File: src/rtl/store_drain.sv
// ---------------------------------------------------------------------------
// store_drain
//
// Committed-store buffer that drains into the data cache one write at a time.
// Stores arrive from commit, are held in a circular FIFO and are written to
// the cache through a request / address-accept / data-complete handshake with
// at most one request outstanding. Entries are only removed when the cache
// reports the write complete, so they survive pipeline flushes.
//
// Optional feature (macro STORE_DRAIN_FWD_EN): combinational store-to-load
// forwarding from every held entry, newest entry winning per byte lane.
// Without the macro the forwarding outputs are tied to zero.
//
// Ports
//   clk_g, reset                  clock, synchronous active-high reset
//   commit_valid/addr/wdata/we    committed store in; commit_ready = free slot
//   data_req/wr/wstrb/addr/wdata  cache write request (head entry)
//   data_addr_ok, data_data_ok    cache accept / write-complete
//   ld_valid, ld_addr             load lookup
//   ld_fwd_be, ld_fwd_data        forwarded lanes and bytes
//   drain_empty                   nothing held and nothing in flight
// ---------------------------------------------------------------------------
module store_drain #(
  parameter int DATA_WIDTH = 32,
  parameter int DEPTH      = 8
) (
  input  logic                  clk_g,
  input  logic                  reset,
  input  logic                  commit_valid,
  input  logic [DATA_WIDTH-1:0] commit_addr,
  input  logic [DATA_WIDTH-1:0] commit_wdata,
  input  logic [3:0]            commit_we,
  output logic                  commit_ready,
  output logic                  data_req,
  output logic                  data_wr,
  output logic [3:0]            data_wstrb,
  output logic [DATA_WIDTH-1:0] data_addr,
  output logic [DATA_WIDTH-1:0] data_wdata,
  input  logic                  data_addr_ok,
  input  logic                  data_data_ok,
  input  logic                  ld_valid,
  input  logic [DATA_WIDTH-1:0] ld_addr,
  output logic [3:0]            ld_fwd_be,
  output logic [DATA_WIDTH-1:0] ld_fwd_data,
  output logic                  drain_empty
);

  localparam int PTR_W = (DEPTH > 1) ? $clog2(DEPTH) : 1;
  localparam int CNT_W = PTR_W + 1;
  localparam logic [CNT_W-1:0] FULL_CNT = CNT_W'(DEPTH);

  typedef enum logic [1:0] {
    ST_IDLE = 2'd0,
    ST_REQ  = 2'd1,
    ST_WAIT = 2'd2
  } state_e;

  state_e                 state_q, state_d;
  logic [PTR_W-1:0]       head_q, head_d;
  logic [PTR_W-1:0]       tail_q, tail_d;
  logic [CNT_W-1:0]       count_q, count_d;
  logic [DEPTH-1:0]       valid_q, valid_d;

  // Entry payload carries no reset; the valid bits qualify it.
  logic [DATA_WIDTH-1:0]  addr_mem_q  [DEPTH];
  logic [DATA_WIDTH-1:0]  wdata_mem_q [DEPTH];
  logic [3:0]             we_mem_q    [DEPTH];

  logic                   push;
  logic                   pop;

  // Readiness looks only at the registered count, never at a same-cycle pop.
  assign commit_ready = (count_q != FULL_CNT);
  // A store with no enabled lanes is accepted on the bus but never queued.
  assign push         = commit_valid && commit_ready && (commit_we != 4'b0000);

  // Drain FSM: one request in flight at a time.
  always_comb begin
    state_d  = state_q;
    pop      = 1'b0;
    data_req = 1'b0;
    case (state_q)
      ST_IDLE: begin
        // A push into an empty buffer lands at the head, so the request can
        // start in the very next cycle.
        if ((count_q != '0) || push) state_d = ST_REQ;
      end
      ST_REQ: begin
        data_req = 1'b1;
        if (data_addr_ok && data_data_ok) begin
          pop     = 1'b1;
          state_d = ST_IDLE;
        end else if (data_addr_ok) begin
          state_d = ST_WAIT;
        end
      end
      ST_WAIT: begin
        if (data_data_ok) begin
          pop     = 1'b1;
          state_d = ST_IDLE;
        end
      end
      default: state_d = ST_IDLE;
    endcase
  end

  // FIFO bookkeeping
  always_comb begin
    head_d  = head_q;
    tail_d  = tail_q;
    count_d = count_q;
    valid_d = valid_q;
    if (pop) begin
      head_d          = head_q + PTR_W'(1);
      valid_d[head_q] = 1'b0;
    end
    if (push) begin
      tail_d          = tail_q + PTR_W'(1);
      valid_d[tail_q] = 1'b1;
    end
    case ({push, pop})
      2'b10:   count_d = count_q + CNT_W'(1);
      2'b01:   count_d = count_q - CNT_W'(1);
      default: count_d = count_q;
    endcase
  end

  always_ff @(posedge clk_g) begin
    if (reset) begin
      state_q <= ST_IDLE;
      head_q  <= '0;
      tail_q  <= '0;
      count_q <= '0;
      valid_q <= '0;
    end else begin
      state_q <= state_d;
      head_q  <= head_d;
      tail_q  <= tail_d;
      count_q <= count_d;
      valid_q <= valid_d;
    end
  end

  always_ff @(posedge clk_g) begin
    if (push) begin
      addr_mem_q[tail_q]  <= commit_addr;
      wdata_mem_q[tail_q] <= commit_wdata;
      we_mem_q[tail_q]    <= commit_we;
    end
  end

  // The head entry is stable from request start until its pop because the
  // head pointer only moves on a pop.
  assign data_wr     = 1'b1;
  assign data_addr   = addr_mem_q[head_q];
  assign data_wdata  = wdata_mem_q[head_q];
  assign data_wstrb  = valid_q[head_q] ? we_mem_q[head_q] : 4'b0000;
  assign drain_empty = (count_q == '0) && (state_q == ST_IDLE);

`ifdef STORE_DRAIN_FWD_EN
  logic [PTR_W-1:0] fwd_idx;
  logic             unused_ld_lo;

  assign unused_ld_lo = ^ld_addr[1:0];

  // Walk entries oldest to newest so a newer match overwrites older lanes.
  always_comb begin
    ld_fwd_be   = 4'b0000;
    ld_fwd_data = '0;
    fwd_idx     = '0;
    for (int i = 0; i < DEPTH; i++) begin
      fwd_idx = head_q + PTR_W'(i);
      if (ld_valid && valid_q[fwd_idx] &&
          (addr_mem_q[fwd_idx][DATA_WIDTH-1:2] == ld_addr[DATA_WIDTH-1:2])) begin
        for (int b = 0; b < 4; b++) begin
          if (we_mem_q[fwd_idx][b]) begin
            ld_fwd_be[b]         = 1'b1;
            ld_fwd_data[8*b +: 8] = wdata_mem_q[fwd_idx][8*b +: 8];
          end
        end
      end
    end
  end
`else
  logic unused_ld;

  assign unused_ld   = ^{ld_valid, ld_addr};
  assign ld_fwd_be   = 4'b0000;
  assign ld_fwd_data = '0;
`endif

endmodule

File: config.mk
export PLATFORM = asap7
export DESIGN_NAME = store_drain
export DESIGN_NICKNAME = d
export VERILOG_FILES = /design/src/rtl/store_drain.sv
export SDC_FILE = /design/constraint.sdc
export NUM_CORES = 1
export LEC_CHECK = 0
export BUFFER_PORTS_ARGS = -buffer_cell BUFx2_ASAP7_75t_R
export CORE_UTILIZATION = 40
export CORNER = WC
export CTS_CLUSTER_SIZE = 20
export DETAILED_ROUTE_END_ITERATION = 10
export PLACE_DENSITY = 0.62
export SETUP_SLACK_MARGIN = 40.0
export SLEW_MARGIN = 5
export SYNTH_ARGS = -nofsm -noshare
export SYNTH_HDL_FRONTEND = slang
export SYNTH_SLANG_ARGS = --single-unit
File: constraint.sdc
# times in ps, capacitances in fF
create_clock -name clk_g -period 530 [get_ports clk_g]
set_input_delay 106 -clock clk_g [delete_from_list [all_inputs] [get_ports clk_g]]
set_output_delay 106 -clock clk_g [all_outputs]
set_load 0.5 [all_outputs]
==> impl_metrics.csv, run 1 <==
group,metric,value,unit
run_status,outcome,"finished, violations left",
run_status,violations,"negative setup slack",
timing,relSlewSlack,53.9,%
floorplanning,core_area,954,µm²
pwr,p_int,2.39,mW
final_layout,fin_nets,3328,
pwr,ir_drop,2.58,mV
hold_path,min_to,"state_q[1]",
setup_path,critPathRequiredTime,424,ps
logic_synthesis,yosys.cell_types.count,29,
placement,numPortBuffers,143,
clock_tree,htreeDepth,2,
timing,layout_min_cycle_time,648,ps
route,ant_nets,0,
route,post_drt_wl_per_cell,2.36,µm
logic_synthesis,syn_avg_cell_area,0.125,µm²
floorplanning,initial_core_util,40.5,%
clock_tree,cts-root-buf,"BUFx8",
clock_tree,clkTransAtPathRegs,22,ps
grt,grt_start_max_net_pins,51,
timing,setup_viol,68,
setup_path,r2r-end,"wdata_mem_q[7][1]",
setup_path,reg2reg_from,"count_q[0]",
logic_synthesis,yosys_warnings,1,
floorplanning,ios,214,
grt,grt_pass1_wl,12300,µm
setup_path,setup.worst_path.start_class,"flip-flop",
pwr,pwr-share-comb,27.5,%
flow_run,drv_cap,0,
placement,dp_cells,3409,
route,wl_m2,3700,µm
final_layout,syn2layout_area_growth,11.9,%
final_layout,finalInstanceArea,432,µm²
clock_tree,clk_latency,136,ps
setup_path,cp.arrival,542,ps
timing,final_max_slew_viol_count,0,
placement,placed_area,400,µm²
pwr,p_clk_share,23.1,%
pwr,switching_power,0.826,mW
logic_synthesis,synth-seq-cells,567,
setup_path,cp_common_cell,"BUFx12f",
pwr,leakagePower,5880,nW
route,num_vias,26000,
route,highest_layer,"M6",
clock_tree,numCtsBuffers,35,
logic_synthesis,synthCells,3079,
logic_synthesis,netlist_area,386,µm²
setup_path,rrSetupSlack,35,ps
floorplanning,die-area,0.00109,mm²
setup_path,endpoint_kind,"output port",
timing,rsz0062_at_grt,"yes",
floorplanning,rows,114,
timing,finalHoldViolCount,0,
timing,fmax,1540,MHz
setup_path,max_stage_delay,122,ps
route,firstDrtPassIters,5,
timing,finalSetupTns,-7390,ps
final_layout,final_cell_mix,"616 x NAND2x1, 564 x DFFHQNx1, 479 x OA21x2",
floorplanning,die_h,33.1,µm
setup_path,path_buf_inv,4,
route,m4_length,584,µm
final_layout,mostFrequentLayoutCell,"NAND2x1",
placement,hpwl,4980,µm
pwr,seqPwrFrac,49.4,%
route,dr_wl_m3,3840,µm
final_layout,layout-drive-gt1-share,39.0,%
placement,place.gp.congestion,0.544,
grt,grt_pass1_vias,22600,
setup_path,rr_worst_depth,7,
grt,grt_overflow,0,
clock_tree,cts.sinks,567,
timing,worst_slew_pin_slew,148,ps
final_layout,fin_cells,3529,
timing,period_share,122,%
route,route.detailed.drc,0,
logic_synthesis,ys_seq_area_share,42.8,%
setup_path,crit_type,"reg2out",
pwr,power,3.23,mW
floorplanning,die_x,33.1,µm
clock_tree,cts.path.max_buffers,3,
pwr,switching_share,25.6,%
hold_path,min_path_cells,3,
setup_path,path_cells,"BUFx12f, BUFx16f, BUFx12f, OA211x2, OR3x1, OA21x2, BUFx3",
route,drt-vias-per-instance,7.37,
hold_path,hold_path.class,"in2reg",
clock_tree,cts_tree,"done",
route,wirelength,8320,µm
grt,grtUsageTotal,8.63,%
setup_path,critPathTopFamily,"buffers and inverters",
final_layout,antennaDiodeCount,0,
placement,place_ws,11.3,ps
timing,fin_ws,-118,ps
pwr,power.density,7460,mW/mm²
setup_path,slowest_stage,"DFFHQNx3",
setup_path,crit_path_max_fanout,7,
timing,finClkSkew,15.9,ps
hold_path,hold_start,"data_data_ok",
route,drt_iter0_markers,503,
## worst max-delay path by stage
stage	slack, ps	endpoint	start	cells after the start
global route	-137	data_wstrb[3]	flip-flop	7
floorplan	34	data_addr[11]	flip-flop	8
detailed placement	11	data_wstrb[3]	flip-flop	5
global placement	13	data_wstrb[3]	flip-flop	5
finish	-118	data_addr[3]	flip-flop	7
CTS	-120	data_wstrb[0]	flip-flop	6
## worst register-to-register path, stage delays in order (launching register included)
cell	delay, ps
DFFHQNx1	86
AND3x4	58
AO221x2	71
OR4x1	75
BUFx6f	40
BUFx5	62
NAND2x1	41
OA21x2	35
## registers in the layout, indices dropped and copies added (netlist names), named ones only
register     cells
addr_mem_q     256
state_q          2
head_q           3
count_q          4
we_mem_q        32
wdata_mem_q    256
tail_q           3
valid_q          8
## per-layer routing
layer  up-vias  track usage [%]
M4         178             1.84
M1       10300                -
M7           -                0
M5           4             1.58
M2       14500             22.1
M6           0                0
M3        1063             16.6
## timing repair
action,4_1_cts,5_1_grt
endpoints found under the setup margin,107,236
endpoints found under the hold margin,0,0
setup buffers,9,7
cloned,26,19
pin swaps,41,35
hold buffers,0,0
gates resized for setup,198,79
## power by group through the flow
| stage | logic [mW] | clock network (mW) | registers, mW |
|---|---|---|---|
| 2_1_floorplan | 0.744 | 0 | 1.61 |
| 3_3_place_gp | 0.852 | 0 | 1.63 |
| 3_5_place_dp | 0.856 | 0 | 1.62 |
| 4_1_cts | 0.883 | 0.755 | 1.59 |
| 5_1_grt | 0.938 | 0.785 | 1.61 |
| 6_report | 0.887 | 0.745 | 1.59 |
## cell usage after synthesis
cell type  count  area share [%]
XNOR2x2        4            0.17
BUFx4f         5            0.15
BUFx2        182             3.4
OR4x1         12            0.32
BUFx12f        2            0.14
AOI21x1        8            0.24
NAND3x1        1           0.042
OA21x2       479              13
AO21x1       217             4.9
AND2x2        81             1.8
INVx4          1           0.023
OA211x2      216             6.5
AO21x2        69             1.8
DFFHQNx1     567              43
BUFx6f        13            0.49
NOR2x1       141             3.2
AND3x1         7            0.16
BUFx3         74             1.7
AO221x1        1           0.038
INVx1        296             3.4
TIEHIx1        1           0.011
AO211x2        1           0.060
NAND2x1      618              14
AND4x1         5            0.13
OR2x2          1           0.023
TIELOx1        1           0.011
FAx1           1           0.053
OAI21x1        2           0.060
OR3x1         73             1.7
## cells by family (layout without fill, tap and decap cells)
family | after synthesis | in the layout | synth area share (%)
AOI/OAI and AO/OA | 993 | 994 | 26.3
xor gates and xnor gates | 4 | 4 | 0.166
adders and majority gates | 1 | 1 | 0.0529
buffers and inverters | 573 | 701 | 9.27
DFF | 567 | 567 | 42.8
other | 2 | 37 | 0.0227
and+or+nand+nor | 939 | 939 | 21.4
## area by class of cell
cell class	count	area, µm²
Clock buffer	56	13.0
Clock inverter	3	0.598
Fill cell	4793	522
Inverter	297	13.1
Multi-Input combinational cell	1938	185
Sequential cell	567	165
Tap cell	286	8.34
Tie cell	37	1.62
Timing Repair Buffer	344	44.7
Timing Repair inverter	1	0.0583
## through the flow
step / hold WS, ps / util [%]
floorplan: 93.4 / -
global placement: 96.7 / 42.0
detailed placement: 96.3 / 42.0
CTS: 3.01 / 44.7
global route: 6.09 / 45.3
finish: 14.1 / 45.3
(Power assumes the default switching activity.)
==> run 2: changes to the inputs <==
--- a/config.mk
+++ b/config.mk
@@ -5,6 +5,7 @@
 export SDC_FILE = /design/constraint.sdc
 export NUM_CORES = 1
 export LEC_CHECK = 0
+export ABC_AREA = 1
 export BUFFER_PORTS_ARGS = -buffer_cell BUFx2_ASAP7_75t_R
 export CORE_UTILIZATION = 40
 export CORNER = WC
@@ -16,3 +17,4 @@
 export SYNTH_ARGS = -nofsm -noshare
 export SYNTH_HDL_FRONTEND = slang
 export SYNTH_SLANG_ARGS = --single-unit
+export TNS_END_PERCENT = 100
==> run 2 against run 1 <==
Effect of this change: the run still ends with negative setup slack unresolved; die area is 3.5% lower; area after synthesis down 3.7%; hold slack better by 6.3 ps; sequential share of layout area up 2.5 points; maximum frequency up 2.5%; critical endpoint is now data_wdata[20]; sequential power rose by 7%; final cell count down 8.9%; cell area is 6.2% lower; clock skew shrank 2.3 ps.
==> impl_metrics.csv, run 2 <==
group,metric,value,unit
grt,m2_usage,22.3,%
logic_synthesis,syn_avg_cell_area,0.133,µm²
grt,grt_use_m4,2.01,%
setup_path,rr_worst_depth,9,
pwr,leakagePower,5450,nW
grt,grt_start_max_net_pins,56,
logic_synthesis,synth_ff_type,"DFFHQNx1",
timing,finalHoldViolCount,0,
hold_path,min_to,"addr_mem_q[6][3]",
setup_path,reg2reg_from,"count_q[3]",
timing,relSlewSlack,26.3,%
clock_tree,cts.sinks,567,
hold_path,min_path_cells,2,
logic_synthesis,yosys_warnings,1,
setup_path,setup.worst_path.start_class,"flip-flop",
floorplanning,initial_core_util,40.4,%
placement,hpwl,4990,µm
setup_path,path_buf_inv,4,
logic_synthesis,netlist_area,372,µm²
floorplanning,die_x,32.5,µm
hold_path,hold_start,"commit_addr[3]",
grt,grt_overflow,0,
floorplanning,die_h,32.5,µm
placement,place_ws,-0.693,ps
clock_tree,numCtsBuffers,35,
route,post_drt_wl_per_cell,2.63,µm
logic_synthesis,ys_seq_area_share,44.4,%
route,firstDrtPassIters,5,
route,drt-vias-per-instance,7.66,
setup_path,endpoint_kind,"output port",
timing,hold_slack,20.4,ps
run_status,violations,"negative setup slack",
final_layout,antennaDiodeCount,0,
logic_synthesis,synthTopCellsByArea,"DFFHQNx1 44%, AO21x1 20%, NOR2x1 13%",
final_layout,fin_nets,3029,
final_layout,layout-drive-gt1-share,26.4,%
floorplanning,core_area,921,µm²
final_layout,top_regs,"addr_mem_q (256), wdata_mem_q (256), we_mem_q (32)",
floorplanning,die-area,0.00106,mm²
grt,grtUsageTotal,9.15,%
placement,numPortBuffers,143,
grt,m3_usage,18.4,%
setup_path,critPathRequiredTime,424,ps
clock_tree,cts.path.max_buffers,3,
grt,grt_pass1_vias,22700,
run_status,outcome,"finished, violations left",
logic_synthesis,yosys.cell_types.count,30,
logic_synthesis,yosysTopAreaCellShare,44.4,%
hold_path,hold_path.class,"in2reg",
setup_path,max_stage_delay,117,ps
logic_synthesis,ys_top_cells_by_count,"866 x AO21x1, 567 x DFFHQNx1, 559 x NOR2x1",
final_layout,nFillCells,4360,
logic_synthesis,synth-seq-cells,567,
setup_path,rrSetupSlack,60,ps
timing,worst_slew_pin_slew,236,ps
route,wirelength,8450,µm
logic_synthesis,yosysMostFrequentCell,"AO21x1",
timing,rsz0062_at_grt,"yes",
timing,finalSetupTns,-6537,ps
setup_path,crit_path_max_fanout,7,
clock_tree,cts_hold_buf,0,
pwr,ir_drop,3.98,mV
placement,place.gp.congestion,0.545,
grt,grt_pass1_wl,12600,µm
floorplanning,rows,112,
pwr,power.density,9300,mW/mm²
clock_tree,clkTransAtPathRegs,26,ps
pwr,power,3.77,mW
setup_path,cp.arrival,526,ps
timing,fin_ws,-102,ps
timing,finClkSkew,13.6,ps
logic_synthesis,synthCells,2806,
floorplanning,ios,214,
final_layout,syn2layout_area_growth,8.99,%
timing,final_max_slew_viol_count,0,
final_layout,final_cell_mix,"866 x AO21x1, 564 x DFFHQNx1, 559 x NOR2x1",
timing,fmax,1580,MHz
final_layout,mostFrequentLayoutCell,"AO21x1",
logic_synthesis,synth_area_leader_cell,"DFFHQNx1",
clock_tree,clk_latency,132,ps
setup_path,cp_common_cell,"AO21x1",
clock_tree,htreeDepth,2,
route,drt_iter0_markers,541,
route,route.detailed.drc,0,
grt,top_usage_layer,"M2",
route,num_vias,24600,
final_layout,fin_cells,3216,
setup_path,crit_type,"reg2out",
setup_path,path_cells,"BUFx12f, BUFx6f, BUFx2, AO21x1, AO21x1, AO21x1, OAI21x1, BUFx3",
setup_path,slowest_stage,"DFFHQNx3",
route,ant_nets,0,
setup_path,critPathTopFamily,"buffers and inverters",
timing,period_share,119,%
clock_tree,cts-root-buf,"BUFx8",
flow_run,drv_cap,0,
clock_tree,cts_tree,"done",
setup_path,r2r-end,"wdata_mem_q[3][5]",
timing,setup_viol,68,
logic_synthesis,async_flop_share,0,%
timing,layout_min_cycle_time,632,ps
placement,dp_cells,3110,
run 2: cell count changes after synthesis, moves of 70 or more:
cell     change
OR3x1       -70
AO21x1     +649
NOR2x1     +418
OA211x2    -216
OA21x2     -398
NAND2x1    -602
AO21x2     +164
INVx1      -274
run 2: cell type report:
type,instances,area [µm²],area share (%)
Multi-Input combinational cell,1943,179,44.1
Sequential cell,567,165,40.8
Timing Repair Buffer,312,37.1,9.16
Clock buffer,48,12.5,3.07
Tap cell,281,8.19,2.02
Tie cell,37,1.62,0.399
Inverter,24,1.39,0.342
Clock inverter,2,0.394,0.0971
Timing Repair inverter,2,0.175,0.0432
run 2: cell families after synthesis:
family	count (synthesis)	share of synthesized area, %
buffers and inverters	294	7.63
other	2	0.0235
adders and majority gates	1	0.0549
xor gates and xnor gates	1	0.0431
DFF	567	44.4
and+or+nand+nor	675	16.1
AOI/OAI and AO/OA	1266	31.7
run 2: power breakdown:
| group | internal [mW] | switching (mW) | total, mW |
|---|---|---|---|
| logic | 0.827 | 0.520 | 1.35 |
| registers | 1.51 | 0.186 | 1.70 |
| clock network | 0.382 | 0.339 | 0.722 |
run 2: per-stage QoR:
step	util, %	cell area, µm²
after floorplan	-	374
after global placement	41.1	379
after detailed placement	41.1	379
after CTS	43.7	402
after global routing	44.0	405
final	44.0	405
run 2: worst max-delay path by stage:
stage,startpoint,cells after the start,endpoint,slack (ps)
floorplan,commit_we[3],11,tail_q[2],47
global placement,flip-flop,7,data_addr[24],4
detailed placement,flip-flop,7,data_addr[24],-0.7
CTS,flip-flop,8,data_wstrb[0],-105
global route,flip-flop,8,data_wdata[3],-127
finish,flip-flop,8,data_wdata[20],-102
run 2: routing by layer:
metal	vias up	routed length [µm]
M1	9610	-
M2	13700	3510
M5	2	226
M6	0	0
M7	-	0
M3	1135	4010
M4	186	695
run 2: what timing repair did:
| item | in CTS | in global routing |
|---|---|---|
| endpoints found under the setup margin | 69 | 134 |
| setup buffers | 15 | 7 |
| pin swaps | 9 | 13 |
| endpoints found under the hold margin | 0 | 0 |
| cloned | 25 | 9 |
| gates resized for setup | 181 | 45 |
